## src/rtl/switch_voq_islip_scheduler_if.sv

```systemverilog
// switch_voq_islip_scheduler_if: VOQ request / match bundle; SWITCH_SCHED_STATS_EN adds counters
interface switch_voq_islip_scheduler_if #(
  parameter int RADIX = 4,
  parameter int SEL_WIDTH = (RADIX > 1) ? $clog2(RADIX) : 1
);
  logic enable;
  logic [RADIX*RADIX-1:0] voq_req;
  logic [RADIX-1:0] pkt_done;
  logic [RADIX*RADIX-1:0] grant;
  logic [RADIX*SEL_WIDTH-1:0] out_sel;
  logic [RADIX-1:0] out_sel_valid;
`ifdef SWITCH_SCHED_STATS_EN
  logic [31:0] match_count;
  logic [31:0] conflict_count;
  modport master (output enable, voq_req, pkt_done, input grant, out_sel, out_sel_valid, match_count, conflict_count);
  modport slave (input enable, voq_req, pkt_done, output grant, out_sel, out_sel_valid, match_count, conflict_count);
`else
  modport master (output enable, voq_req, pkt_done, input grant, out_sel, out_sel_valid);
  modport slave (input enable, voq_req, pkt_done, output grant, out_sel, out_sel_valid);
`endif
endinterface

```

## src/rtl/switch_voq_islip_scheduler.sv

```systemverilog
// switch_voq_islip_scheduler: single-iteration iSLIP VOQ matcher with per-output locks; SWITCH_SCHED_STATS_EN adds counters
module switch_voq_islip_scheduler #(
  parameter int RADIX = 4,
  parameter int SEL_WIDTH = (RADIX > 1) ? $clog2(RADIX) : 1
) (
  input logic clk,
  input logic rst,
  switch_voq_islip_scheduler_if.slave bus
);
  logic [RADIX*RADIX-1:0] grant_q;
  logic [RADIX*SEL_WIDTH-1:0] sel_q;
  logic [RADIX-1:0] valid_q;
  logic [SEL_WIDTH-1:0] gptr [RADIX];
  logic [SEL_WIDTH-1:0] aptr [RADIX];
  logic [RADIX-1:0] busy;
  logic [RADIX-1:0] gnt [RADIX];
  logic [RADIX-1:0] acc [RADIX];
  assign bus.grant = grant_q;
  assign bus.out_sel = sel_q;
  assign bus.out_sel_valid = valid_q;
  // an input is busy while any output row holds it
  always_comb begin
    busy = '0;
    for (int o = 0; o < RADIX; o++) busy = busy | grant_q[o*RADIX +: RADIX];
  end
  // request/grant from gptr over free ports, then accept from aptr
  always_comb begin
    int k;
    logic f;
    for (int o = 0; o < RADIX; o++) begin
      gnt[o] = '0;
      acc[o] = '0;
    end
    for (int o = 0; o < RADIX; o++) begin
      f = 1'b0;
      for (int n = 0; n < RADIX; n++) begin
        k = int'(gptr[o]) + n;
        k = (k >= RADIX) ? k - RADIX : k;
        if (!f && bus.enable && !valid_q[o] && !busy[k] && bus.voq_req[o*RADIX+k]) begin
          f = 1'b1;
          gnt[o][k] = 1'b1;
        end
      end
    end
    for (int i = 0; i < RADIX; i++) begin
      f = 1'b0;
      for (int n = 0; n < RADIX; n++) begin
        k = int'(aptr[i]) + n;
        k = (k >= RADIX) ? k - RADIX : k;
        if (!f && gnt[k][i]) begin
          f = 1'b1;
          acc[k][i] = 1'b1;
        end
      end
    end
  end
  // release on pkt_done wins over matching; pointers move only on accept
  always_ff @(posedge clk or posedge rst) begin
    if (rst) begin
      grant_q <= '0;
      sel_q <= '0;
      valid_q <= '0;
      for (int n = 0; n < RADIX; n++) begin
        gptr[n] <= '0;
        aptr[n] <= '0;
      end
    end else begin
      for (int o = 0; o < RADIX; o++) begin
        if (valid_q[o] && bus.pkt_done[o]) begin
          valid_q[o] <= 1'b0;
          grant_q[o*RADIX +: RADIX] <= '0;
        end else if (|acc[o]) begin
          valid_q[o] <= 1'b1;
          grant_q[o*RADIX +: RADIX] <= acc[o];
        end
        for (int i = 0; i < RADIX; i++) begin
          if (acc[o][i]) begin
            sel_q[o*SEL_WIDTH +: SEL_WIDTH] <= SEL_WIDTH'(i);
            gptr[o] <= (i == RADIX-1) ? '0 : SEL_WIDTH'(i+1);
            aptr[i] <= (o == RADIX-1) ? '0 : SEL_WIDTH'(o+1);
          end
        end
      end
    end
  end
`ifdef SWITCH_SCHED_STATS_EN
  logic [31:0] n_acc, n_gnt;
  logic [32:0] m_sum, c_sum;
  // per-cycle accepted pairs and grants that lost at the input
  always_comb begin
    n_acc = '0;
    n_gnt = '0;
    for (int o = 0; o < RADIX; o++) begin
      n_acc = n_acc + 32'($countones(acc[o]));
      n_gnt = n_gnt + 32'($countones(gnt[o]));
    end
    m_sum = {1'b0, bus.match_count} + {1'b0, n_acc};
    c_sum = {1'b0, bus.conflict_count} + {1'b0, n_gnt - n_acc};
  end
  // saturating statistics counters
  always_ff @(posedge clk or posedge rst) begin
    if (rst) begin
      bus.match_count <= '0;
      bus.conflict_count <= '0;
    end else begin
      bus.match_count <= m_sum[32] ? '1 : m_sum[31:0];
      bus.conflict_count <= c_sum[32] ? '1 : c_sum[31:0];
    end
  end
`endif
endmodule

```

## src/flat_wrapper.sv

```systemverilog
// flat-port wrapper written by rule: the top's interface ports become plain ports
module switch_voq_islip_scheduler_flat 
#(
  parameter int RADIX = 4,
  parameter int SEL_WIDTH = (RADIX > 1) ? $clog2(RADIX) : 1
)
  (clk, rst, bus_enable, bus_voq_req, bus_pkt_done, bus_grant, bus_out_sel, bus_out_sel_valid);
  switch_voq_islip_scheduler_if #(.RADIX(RADIX), .SEL_WIDTH(SEL_WIDTH)) bus_i ();
  input logic clk;
  input logic rst;
  input wire logic [$bits(bus_i.enable)-1:0] bus_enable;
  input wire logic [$bits(bus_i.voq_req)-1:0] bus_voq_req;
  input wire logic [$bits(bus_i.pkt_done)-1:0] bus_pkt_done;
  output wire logic [$bits(bus_i.grant)-1:0] bus_grant;
  output wire logic [$bits(bus_i.out_sel)-1:0] bus_out_sel;
  output wire logic [$bits(bus_i.out_sel_valid)-1:0] bus_out_sel_valid;
  assign bus_i.enable = bus_enable;
  assign bus_i.voq_req = bus_voq_req;
  assign bus_i.pkt_done = bus_pkt_done;
  assign bus_grant = bus_i.grant;
  assign bus_out_sel = bus_i.out_sel;
  assign bus_out_sel_valid = bus_i.out_sel_valid;
  switch_voq_islip_scheduler #(.RADIX(RADIX), .SEL_WIDTH(SEL_WIDTH)) u_core (.clk(clk), .rst(rst), .bus(bus_i));
endmodule
```

## config.mk

```make
export PLATFORM = asap7
export DESIGN_NAME = switch_voq_islip_scheduler_flat
export DESIGN_NICKNAME = d
export VERILOG_FILES = /design/src/rtl/switch_voq_islip_scheduler_if.sv /design/src/rtl/switch_voq_islip_scheduler.sv /design/src/flat_wrapper.sv
export SDC_FILE = /design/constraint.sdc
export NUM_CORES = 1
export LEC_CHECK = 0
export BUFFER_PORTS_ARGS = -buffer_cell BUFx2_ASAP7_75t_R
export CAP_MARGIN = 10
export CORE_MARGIN = 1
export CORE_UTILIZATION = 45
export CORNER = WC
export DETAILED_ROUTE_END_ITERATION = 8
export HOLD_SLACK_MARGIN = 3.0
export PLACE_DENSITY = 0.65
export SKIP_CTS_REPAIR_TIMING = 1
export SLEW_MARGIN = 0
export SYNTH_ARGS = -nofsm -noshare
export SYNTH_HDL_FRONTEND = slang
export SYNTH_SLANG_ARGS = --single-unit
```

## constraint.sdc

```tcl
# times in ps, capacitances in fF
create_clock -name clk -period 2150 [get_ports clk]
set_input_delay 215 -clock clk [delete_from_list [all_inputs] [get_ports clk]]
set_output_delay 215 -clock clk [all_outputs]
set_load 1 [all_outputs]
```

-- Word level (Yosys, flattened, before mapping)
Cells that the tools add are included.
Widths: inputs -> output; s select.
- $lt $le $gt $ge: 112
- muxes and demuxes: 359
- reduce and logical (&&, ||, !) cells: 168
- add/sub/neg operators: 68
- bitwise operators: 46
- operator list (operator ; number):
    $mux 32 ; 32
    $ge 32x4->1 const B ; 24
    $sub 32x4->32 const B ; 24
    $ge 32x1->1 const B ; 16
    $ge 32x3->1 const B ; 16
    $lt 32x1->1 const B ; 16
    $lt 32x4->1 const B ; 16
    $lt 32x6->1 const B ; 16
    $not 32->32 ; 16
    $add 5x32->32 const A ; 8
    $mux 16 ; 16
    $or 16x16->16 ; 15
    $mux 4 ; 36
    $add 4x32->32 const A ; 4
    $bmux 4 s2 ; 16
    $demux 4 s2 ; 16
    $mux 1 ; 124
    $mux 2 ; 59
    $logic_and 1x1->1 ; 108
    $bmux 1 s4 ; 16
    $or 4x4->4 ; 15
    $add 2x2->3 const B ; 16
    $logic_not 1->1 ; 44
    $mux 3 ; 12
    other kinds (8) ; 72
- input port bits: 23
- output and inout port bits: 28
- flip-flop bits (word level): 44
- logic and storage cells: 773

-- Longest topological paths before layout
Gate-level depths: netlist (run 1).
- depth after elaboration: 69
- gate-level depth with buffers: 13
- mapped depth without buffers: 10

-- Worst setup path before layout (run 1)
OpenSTA, ideal clock, no wires.
- path type: input port to flip-flop
- start point: input port bus_voq_req[3]
- end point: register u_core.valid_q[3], in the netlist u_core.bus.out_sel_valid[3]
- required time: 2115.7 ps
- buffers on the path: 1
- library setup time: 34.3 ps
- arrival time: 781.9 ps
- slack: 1333.8 ps
- stages on the path: 11
- path through: AND5x1 AO221x2 AOI221x1 OA211x2 OA211x2 OR3x1 AO21x1 AO221x1 BUFx3 NAND3x2 OA21x2
- longest elaborated chain between the ends: 62
- elaborated cells between the ends (all ways): 269
- those cells by class: 152 x mux; 27 x bitwise; 90 x reduce/logical
- ends and longest elaborated chain (item ; RTL line ; source):
    start, declared ; flat_wrapper.sv:12 ; input wire logic [$bits(bus_i.voq_req)-1:0] bus_voq_req;
    $bmux 1 s4 ; switch_voq_islip_scheduler.sv:39 ; if (!f && bus.enable && !valid_q[o] && !busy[k] && bus.voq_req[o*RADIX+k]) begin
    $mux 1 (implied by the code) (2 in series) ; switch_voq_islip_scheduler.sv:39 ;
    $logic_and 1x1->1 ; switch_voq_islip_scheduler.sv:39 ;
    $mux 1 ; switch_voq_islip_scheduler.sv:39 ;
    $logic_not 1->1 ; switch_voq_islip_scheduler.sv:39 ;
    $logic_and 1x1->1 (4 in series) ; switch_voq_islip_scheduler.sv:39 ;
    $mux 1 ; switch_voq_islip_scheduler.sv:39 ;
    $logic_not 1->1 ; switch_voq_islip_scheduler.sv:39 ;
    [42 not listed] ; - ;
    $or 16x16->16 (no source line) ; - ;
    $mux 16 ; switch_voq_islip_scheduler.sv:50 ; if (!f && gnt[k][i]) begin
    $or 16x16->16 (no source line) ; - ;
    $mux 16 ; switch_voq_islip_scheduler.sv:50 ;
    $or 16x16->16 (no source line) ; - ;
    $mux 16 (*) ; switch_voq_islip_scheduler.sv:50 ;
    $reduce_or 4->1 (*) ; switch_voq_islip_scheduler.sv:72 ; end else if (|acc[o]) begin
    $reduce_bool 2->1 (no source line) (*) ; - ;
    end signal, assigned ; switch_voq_islip_scheduler.sv:62 ; valid_q <= '0;
    end signal, assigned by index ; switch_voq_islip_scheduler.sv:70 ; valid_q[o] <= 1'b0;
    end signal, assigned by index ; switch_voq_islip_scheduler.sv:73 ; valid_q[o] <= 1'b1;
    end, declared ; switch_voq_islip_scheduler.sv:12 ; logic [RADIX-1:0] valid_q;
Mark *: on every way between the ends. The rest lies on a longest branch, timed or not. The select of a mux whose other input is x is not followed.
A chain may end at the register's enable or synchronous reset.

-- Worst setup path after layout (run 1)
- start point: register u_core.gptr[6] (netlist name)
- end point: register u_core.valid_q[3], in the netlist u_core.bus.out_sel_valid[3]
- longest elaborated chain between the ends: 66
- elaborated cells between the ends (all ways): 207
- those cells by class: 7 x add/sub; 12 x order compare; 119 x mux; 18 x bitwise; 51 x reduce/logical
- ends and longest elaborated chain (item ; RTL line ; source):
    start, declared ; switch_voq_islip_scheduler.sv:13 ; logic [SEL_WIDTH-1:0] gptr [RADIX];
    start signal, assigned by index ; switch_voq_islip_scheduler.sv:79 ; gptr[o] <= (i == RADIX-1) ? '0 : SEL_WIDTH'(i+1);
    parallel branches: the longest is 26 deep, another holds $sub 32x4->32 ; - ;
    $mux 4 (*) ; switch_voq_islip_scheduler.sv:39 ;
    $bmux 4 s2 ; switch_voq_islip_scheduler.sv:50 ;
    $mux 1 (implied by the code) (2 in series) ; switch_voq_islip_scheduler.sv:50 ;
    $mux 1 ; switch_voq_islip_scheduler.sv:50 ;
    $logic_not 1->1 ; switch_voq_islip_scheduler.sv:50 ;
    $logic_and 1x1->1 ; switch_voq_islip_scheduler.sv:50 ;
    $mux 1 ; switch_voq_islip_scheduler.sv:50 ;
    [24 not listed] ; - ;
    $or 16x16->16 (no source line) ; - ;
    $mux 16 ; switch_voq_islip_scheduler.sv:50 ;
    $or 16x16->16 (no source line) ; - ;
    $mux 16 ; switch_voq_islip_scheduler.sv:50 ;
    $or 16x16->16 (no source line) ; - ;
    $mux 16 (*) ; switch_voq_islip_scheduler.sv:50 ;
    $reduce_or 4->1 (*) ; switch_voq_islip_scheduler.sv:72 ;
    $reduce_bool 2->1 (no source line) (*) ; - ;
Mark *: on every way between the ends. The select of a mux whose other input is x is not followed.

==> results of run 1 <==
==> Yosys cell counts (2+ instances only) <==
library cell,number
AND2x2,40
AND3x1,20
AND4x1,12
AND4x2,6
AND5x1,13
AO211x2,6
AO21x1,54
AO221x1,17
AO221x2,6
AO22x1,6
AO31x2,6
AO32x1,12
AOI211x1,11
AOI21x1,13
AOI221x1,12
BUFx2,16
BUFx3,3
BUFx5,2
BUFx6f,5
BUFx8,7
DFFASRHQNx1,44
INVx1,58
NAND2x1,26
NAND3x1,5
NOR2x1,14
NOR3x1,9
OA211x2,12
OA21x2,18
OA31x2,2
OAI21x1,21
OR2x2,8
OR3x1,23
OR4x1,2
OR4x2,2
OR5x1,2
==> placed cells by master, fill, tap and decap left out, drive strengths merged, types with 2 or more instances in the layout <==
master	n
INV	59
BUF	58
AO21	54
DFFASRHQN	44
TIEHI	44
AND2	40
NAND2	26
OR3	23
AO221	23
OAI21	21
AND3	20
OA21	18
AND4	18
NOR2	14
AND5	13
AOI21	13
AO32	12
AOI221	12
OA211	12
AOI211	11
NOR3	9
OR2	8
AO31	6
AO211	6
AO22	6
NAND3	6
OR4	4
OR5	2
OA31	2
==> worst paths after layout <==
check                      slack (ps)                          end  depth (start not counted)
max in group asynchronous        1825               u_core.aptr[5]                          3
setup / recovery                 1268  u_core.bus.out_sel_valid[3]                         10
min in group asynchronous         159         u_core.bus.grant[13]                          2
hold reg to reg                    88        u_core.bus.out_sel[6]                          1
hold / removal                     88        u_core.bus.out_sel[6]                          1
setup reg to reg                 1268  u_core.bus.out_sel_valid[3]                         10
==> metal layers <==
layer  vias to the layer above  global-route usage [%]  share of wire [%]
M7                           -                       0                  0
M6                           0                       0                  0
M5                           0                    2.68                3.6
M4                          73                    2.61                 11
M3                         486                    20.0                 49
M2                        3040                    23.7                 36
M1                        2048                       -                  -
==> cell type report <==
class / instances / area, um^2 / area share (%)
Tie cell: 44 / 1.92 / 2.66
Clock inverter: 1 / 0.0729 / 0.101
Timing Repair Buffer: 51 / 3.72 / 5.14
Multi-Input combinational cell: 384 / 44.0 / 60.9
Clock buffer: 7 / 0.787 / 1.09
Tap cell: 88 / 2.57 / 3.55
Sequential cell: 44 / 16.7 / 23.1
Inverter: 58 / 2.55 / 3.53
==> through the flow <==
| step | total power [mW] | instances | utilization, % | hold WS [ps] |
|---|---|---|---|---|
| floorplan | 0.0182 | 564 | - | 79.6 |
| global placement | 0.0196 | 669 | 49.5 | 87.8 |
| detailed placement | 0.0196 | 669 | 49.5 | 88.5 |
| CTS | 0.0309 | 677 | 50.1 | 87.9 |
| global route | 0.0316 | 677 | 50.1 | 91.7 |
| finish | 0.0307 | 677 | 50.1 | 87.9 |
==> cells by family after synthesis <==
kind of cell	count (synthesis)	share of synthesized area (%)
compound gates	200	38.4
xor+xnor	1	0.239
buf+inv	92	9.36
flops	44	24.9
other cells	1	0.0653
simple gates	183	27.0
==> sequential cells by signal, indices dropped and copies added, names as in the netlist <==
register / count
u_core.bus.out_sel_valid: 4
u_core.bus.grant: 16
u_core.bus.out_sel: 8
u_core.aptr: 8
u_core.gptr: 8
==> where the power goes <==
group	leakage, nW	switching (mW)	internal [mW]
Clock	14.5	0.00621	0.00532
Sequential	110	0.000504	0.0140
Combinational	794	0.00233	0.00150
==> worst register-to-register path: cells and delay by family, from the launching register on <==
kind,cells,stage delay [ps]
and+or+nand+nor,2,122
AOI/OAI and AO/OA,7,469
buffers and inverters,1,104
DFF,1,162
==> metrics.csv, run 1 <==
stage,metric,value,unit
critical_path,crit_family,compound AO/OA/AOI/OAI gates,
drt,firstDrtPassIters,4,
sta,rsz0062_at_grt,no,
sta,finalHoldViolCount,0,
final_layout,drive_above_1_share,28.9,%
yosys,synth_top_area_share,24.9,%
critical_path,crit_type,reg -> reg,
drt,m2_length,605,um
critical_path,endpoint_kind,register,
yosys,synth_top_cell_by_area,DFFASRHQNx1,
yosys,ys_seq_area_share,24.9,%
drt,drt_iter0_markers,203,
critical_path,arrival,941,ps
yosys,synthCells,521,
cts,clock_sinks,44,
pwr,ir_worst_vdd,0.000218,V
drt,vias,5647,
final_layout,fin_area,72.3,um^2
hold_path,min_from,u_core.bus.out_sel[6],
outcome,status,completed,
sta,fin_ws,1268,ps
critical_path,max_stage_delay,162,ps
placement,numPortBuffers,50,
drt,wl_m3,812,um
cts,cts_buffer_depth,2,
yosys,synth.avg_cell_area,0.129,um^2
yosys,ys_types,43,
placement,dp_slack,1265,ps
sta,timing.setup.tns,0,ps
sta,setup_viol,0,
placement,dpl.hpwl,1280,um
grt,grtUsageTotal,10.1,%
floorplanning,die-area,202,um^2
floorplanning,start_util,46.4,%
sta,worstMarginPinSlew,222,ps
cts,clk_pin_slew_worst_paths,38,ps
cts,cts_tree,built,
yosys,synthesis.area,67.0,um^2
cts,insertion_delay,85,ps
yosys,synthTopCellsByArea,"DFFASRHQNx1 25%, AO21x1 7.0%, AND2x2 5.2%",
sta,min_period,882,ps
critical_path,cp.buffers_inverters,1,
grt,grt_overflow,0,
cts,cts_buffers,5,
critical_path,crit_fanout,14,
grt,grt_max_degree,24,
sta,skew,6.49,ps
grt,grt_pass1_wl,2550,um
yosys,ys_seq_elements,44,
yosys,synthFlopType,DFFASRHQNx1,
cts,htree_num_levels,2,
sta,worst_slew_margin_rel,30.5,%
floorplanning,fp.coreArea,144,um^2
critical_path,slowest_stage,DFFASRHQNx1,
yosys,ys_warn_count,1,
floorplanning,die_w,14.2,um
floorplanning,pin_count,51,
drt,viasPerCell,8.34,
yosys,async_flop_share,100,%
final_layout,diodes,0,
drt,drc,0,
drt,wirelength,1660,um
pwr,power_leakage,918,nW
sta,post-route-period-util,41.0,%
final_layout,fin_nets,611,
floorplanning,die_h,14.2,um
critical_path,start_kind,register,
critical_path,r2r_start,u_core.gptr[6],
drt,drtAntennaViolNets,0,
sta,max_freq,1.13,GHz
pwr,power_density,425,nW/um^2
cts,cts-root-buf,BUFx4,
critical_path,cp-startpoint,u_core.gptr[6],
sta,drv_slew,0,
hold_path,min_path_type,reg -> reg,
run,drv_cap,0,
grt,grt_pass1_vias,4826,
placement,finalWeightedCongestion,0.618,
drt,wl_m4,186,um
floorplanning,std_cell_rows,44,
critical_path,crit_required,2208,ps
final_layout,fill_cells,775,
final_layout,area.growth.synth_to_final,7.92,%
critical_path,path_cells,INVx1 -> AO221x1 -> AOI221x1 -> OA211x2 -> OA211x2 -> OR3x1 -> AO21x1 -> AO221x1 -> NAND3x2 -> OA21x2,
drt,wl_per_cell,2.46,um
placement,post_dp_cell_area,71.5,um^2
No activity file was read; power rests on OpenSTA's default activity.
==> run 2: changes to the inputs <==
Clock period 2150 ps to 870 ps, I/O delays scaled along.
==> run 2 against run 1 <==
Compared with the run above:
- clock power up 150%
- count of clock-buffer cells in the layout down 1
- first-iteration DRC count down 15%
- maximum frequency up 8.1%
- non-clock buffer count up 13
- sequential share of layout area down 0.28 points
- largest power group unchanged
==> metrics.csv, run 2 (synthesis results as in run 1) <==
stage,metric,value,unit,change
drt,drt_iter0_markers,172,,-15%
drt,drtAntennaViolNets,0,,unchanged
final_layout,diodes,0,,unchanged
cts,clk_pin_slew_worst_paths,43,ps,+4 ps
floorplanning,start_util,46.4,%,unchanged
cts,cts_buffer_depth,2,,unchanged
cts,cts_tree,built,,
floorplanning,fp.coreArea,144,um^2,unchanged
sta,max_freq,1.22,GHz,+8.1%
drt,wl_m4,197,um,+5.9%
placement,post_dp_cell_area,72.4,um^2,+1.3%
drt,wl_per_cell,2.53,um,+2.9%
sta,setup_viol,0,,unchanged
sta,post-route-period-util,93.9,%,+53 points
sta,drv_slew,0,,unchanged
sta,timing.setup.tns,0,ps,unchanged
sta,worst_slew_margin_rel,36.4,%,+5.9 points
drt,m2_length,638,um,+5.5%
critical_path,slowest_stage,DFFASRHQNx1,,
grt,grt_pass1_vias,5019,,+4.0%
final_layout,final_cell_mix,"64 x BUFx2, 57 x INVx1, 54 x AO21x1",,
sta,worstMarginPinSlew,203,ps,-18.9 ps
drt,drc,0,,unchanged
critical_path,arrival,877,ps,-63 ps
critical_path,crit_required,931,ps,-1277 ps
run,drv_cap,0,,unchanged
critical_path,max_stage_delay,127,ps,-35 ps
critical_path,crit_type,reg -> reg,,
final_layout,fin_nets,624,,+2.1%
sta,rsz0062_at_grt,no,,
cts,cts_buffers,5,,unchanged
placement,dpl.cell_count,682,,+1.9%
final_layout,area.growth.synth_to_final,9.25,%,
final_layout,final_cell_count_no_fill,689,,+1.8%
critical_path,endpoint_kind,register,,
cts,htree_num_levels,2,,unchanged
drt,vias,5833,,+3.3%
floorplanning,die_h,14.2,um,unchanged
grt,grt_pass1_wl,2650,um,+3.9%
placement,dpl.hpwl,1370,um,+7.6%
critical_path,path_cells,AND4x1 -> AO221x2 -> AOI221x1 -> OA211x2 -> OA211x2 -> OR3x1 -> AO21x1 -> AO221x1 -> NAND3x2 -> OA21x2,,
critical_path,crit_fanout,10,,-4
final_layout,largest_reg_flops,16,,unchanged
placement,finalWeightedCongestion,0.626,,+1.4%
hold_path,min_path_type,in -> async,,
floorplanning,pin_count,51,,unchanged
final_layout,final_common_cell,BUFx2,,
pwr,power_density,1020,nW/um^2,+140%
drt,wl_m3,863,um,+6.3%
sta,skew,6.70,ps,+0.211 ps
grt,grt_max_degree,28,,+17%
cts,clock_sinks,44,,unchanged
drt,firstDrtPassIters,4,,unchanged
grt,grt_overflow,0,,unchanged
final_layout,fill_cells,788,,+1.7%
cts,cts-root-buf,BUFx4,,
critical_path,start_kind,register,,
grt,grtUsageTotal,10.6,%,+0.52 points
sta,finalHoldViolCount,0,,unchanged
final_layout,utilization,50.7,%,+0.62 points
floorplanning,die-area,202,um^2,unchanged
sta,min_period,817,ps,-65.8 ps
pwr,ir_worst_vdd,0.000457,V,+110%
drt,wirelength,1740,um,+4.7%
floorplanning,die_w,14.2,um,unchanged
critical_path,crit_top_cell,OA211x2,,
placement,numPortBuffers,50,,unchanged
critical_path,r2r_slack,53,ps,-1214 ps
floorplanning,std_cell_rows,44,,unchanged
final_layout,drive_above_1_share,30.3,%,+1.4 points
outcome,status,completed,,
cts,insertion_delay,86,ps,about the same
drt,viasPerCell,8.47,,+1.5%
pwr,power_leakage,943,nW,+2.7%
final_layout,fin_area,73.2,um^2,+1.2%
==> run 2: metal layers <==
metal / vias up / global-route usage (%) / part of all wire [%]
M1: 2073 / - / -
M2: 3199 / 25.7 / 37
M3: 504 / 21.7 / 50
M4: 57 / 1.86 / 11
M5: 0 / 2.05 / 2.4
M6: 0 / 0 / 0
M7: - / 0 / 0
==> run 2: layout make-up <==
| cell class | count | area [um^2] | area share (%) |
|---|---|---|---|
| clock buffer | 6 | 0.714 | 0.976 |
| clock inverter | 1 | 0.0875 | 0.119 |
| inverter | 58 | 2.55 | 3.49 |
| multi-input combinational | 384 | 44.0 | 60.1 |
| sequential | 44 | 16.7 | 22.8 |
| tap | 88 | 2.57 | 3.51 |
| tie | 44 | 1.92 | 2.63 |
| timing repair buffer | 64 | 4.67 | 6.37 |
==> run 2: final timing paths <==
path	depth (start not counted)	end	startpoint
min reg2reg	1	u_core.bus.out_sel[6]	u_core.bus.out_sel[6]
min in group clk	3	u_core.bus.out_sel_valid[2]	bus_pkt_done[2]
max reg2reg	10	u_core.bus.out_sel_valid[3]	u_core.bus.grant[3]
max in group asynchronous	3	u_core.gptr[2]	rst
min	2	u_core.bus.grant[15]	rst
max	10	u_core.bus.out_sel_valid[3]	u_core.bus.grant[3]
==> run 2: power by group <==
part	leakage (nW)	switching, mW	internal [mW]
combinational	819	0.00627	0.00378
sequential	110	0.000791	0.0345
clock	13.9	0.0163	0.0124
==> run 2: critical path: cells and delay by family (launching register included) <==
family,cells,cell delay (ps)
simple gates,3,230
compound gates,7,432
flops,1,127
==> run 2: per-stage QoR <==
step                total power [mW]  hold slack, ps  setup slack, ps
finish                        0.0750            22.2             53.4
global route                  0.0771            23.0             30.6
CTS                           0.0750            23.1             62.8
detailed placement            0.0473            85.2             69.6
global placement              0.0472            84.3             82.8
floorplan                     0.0436            79.6              143
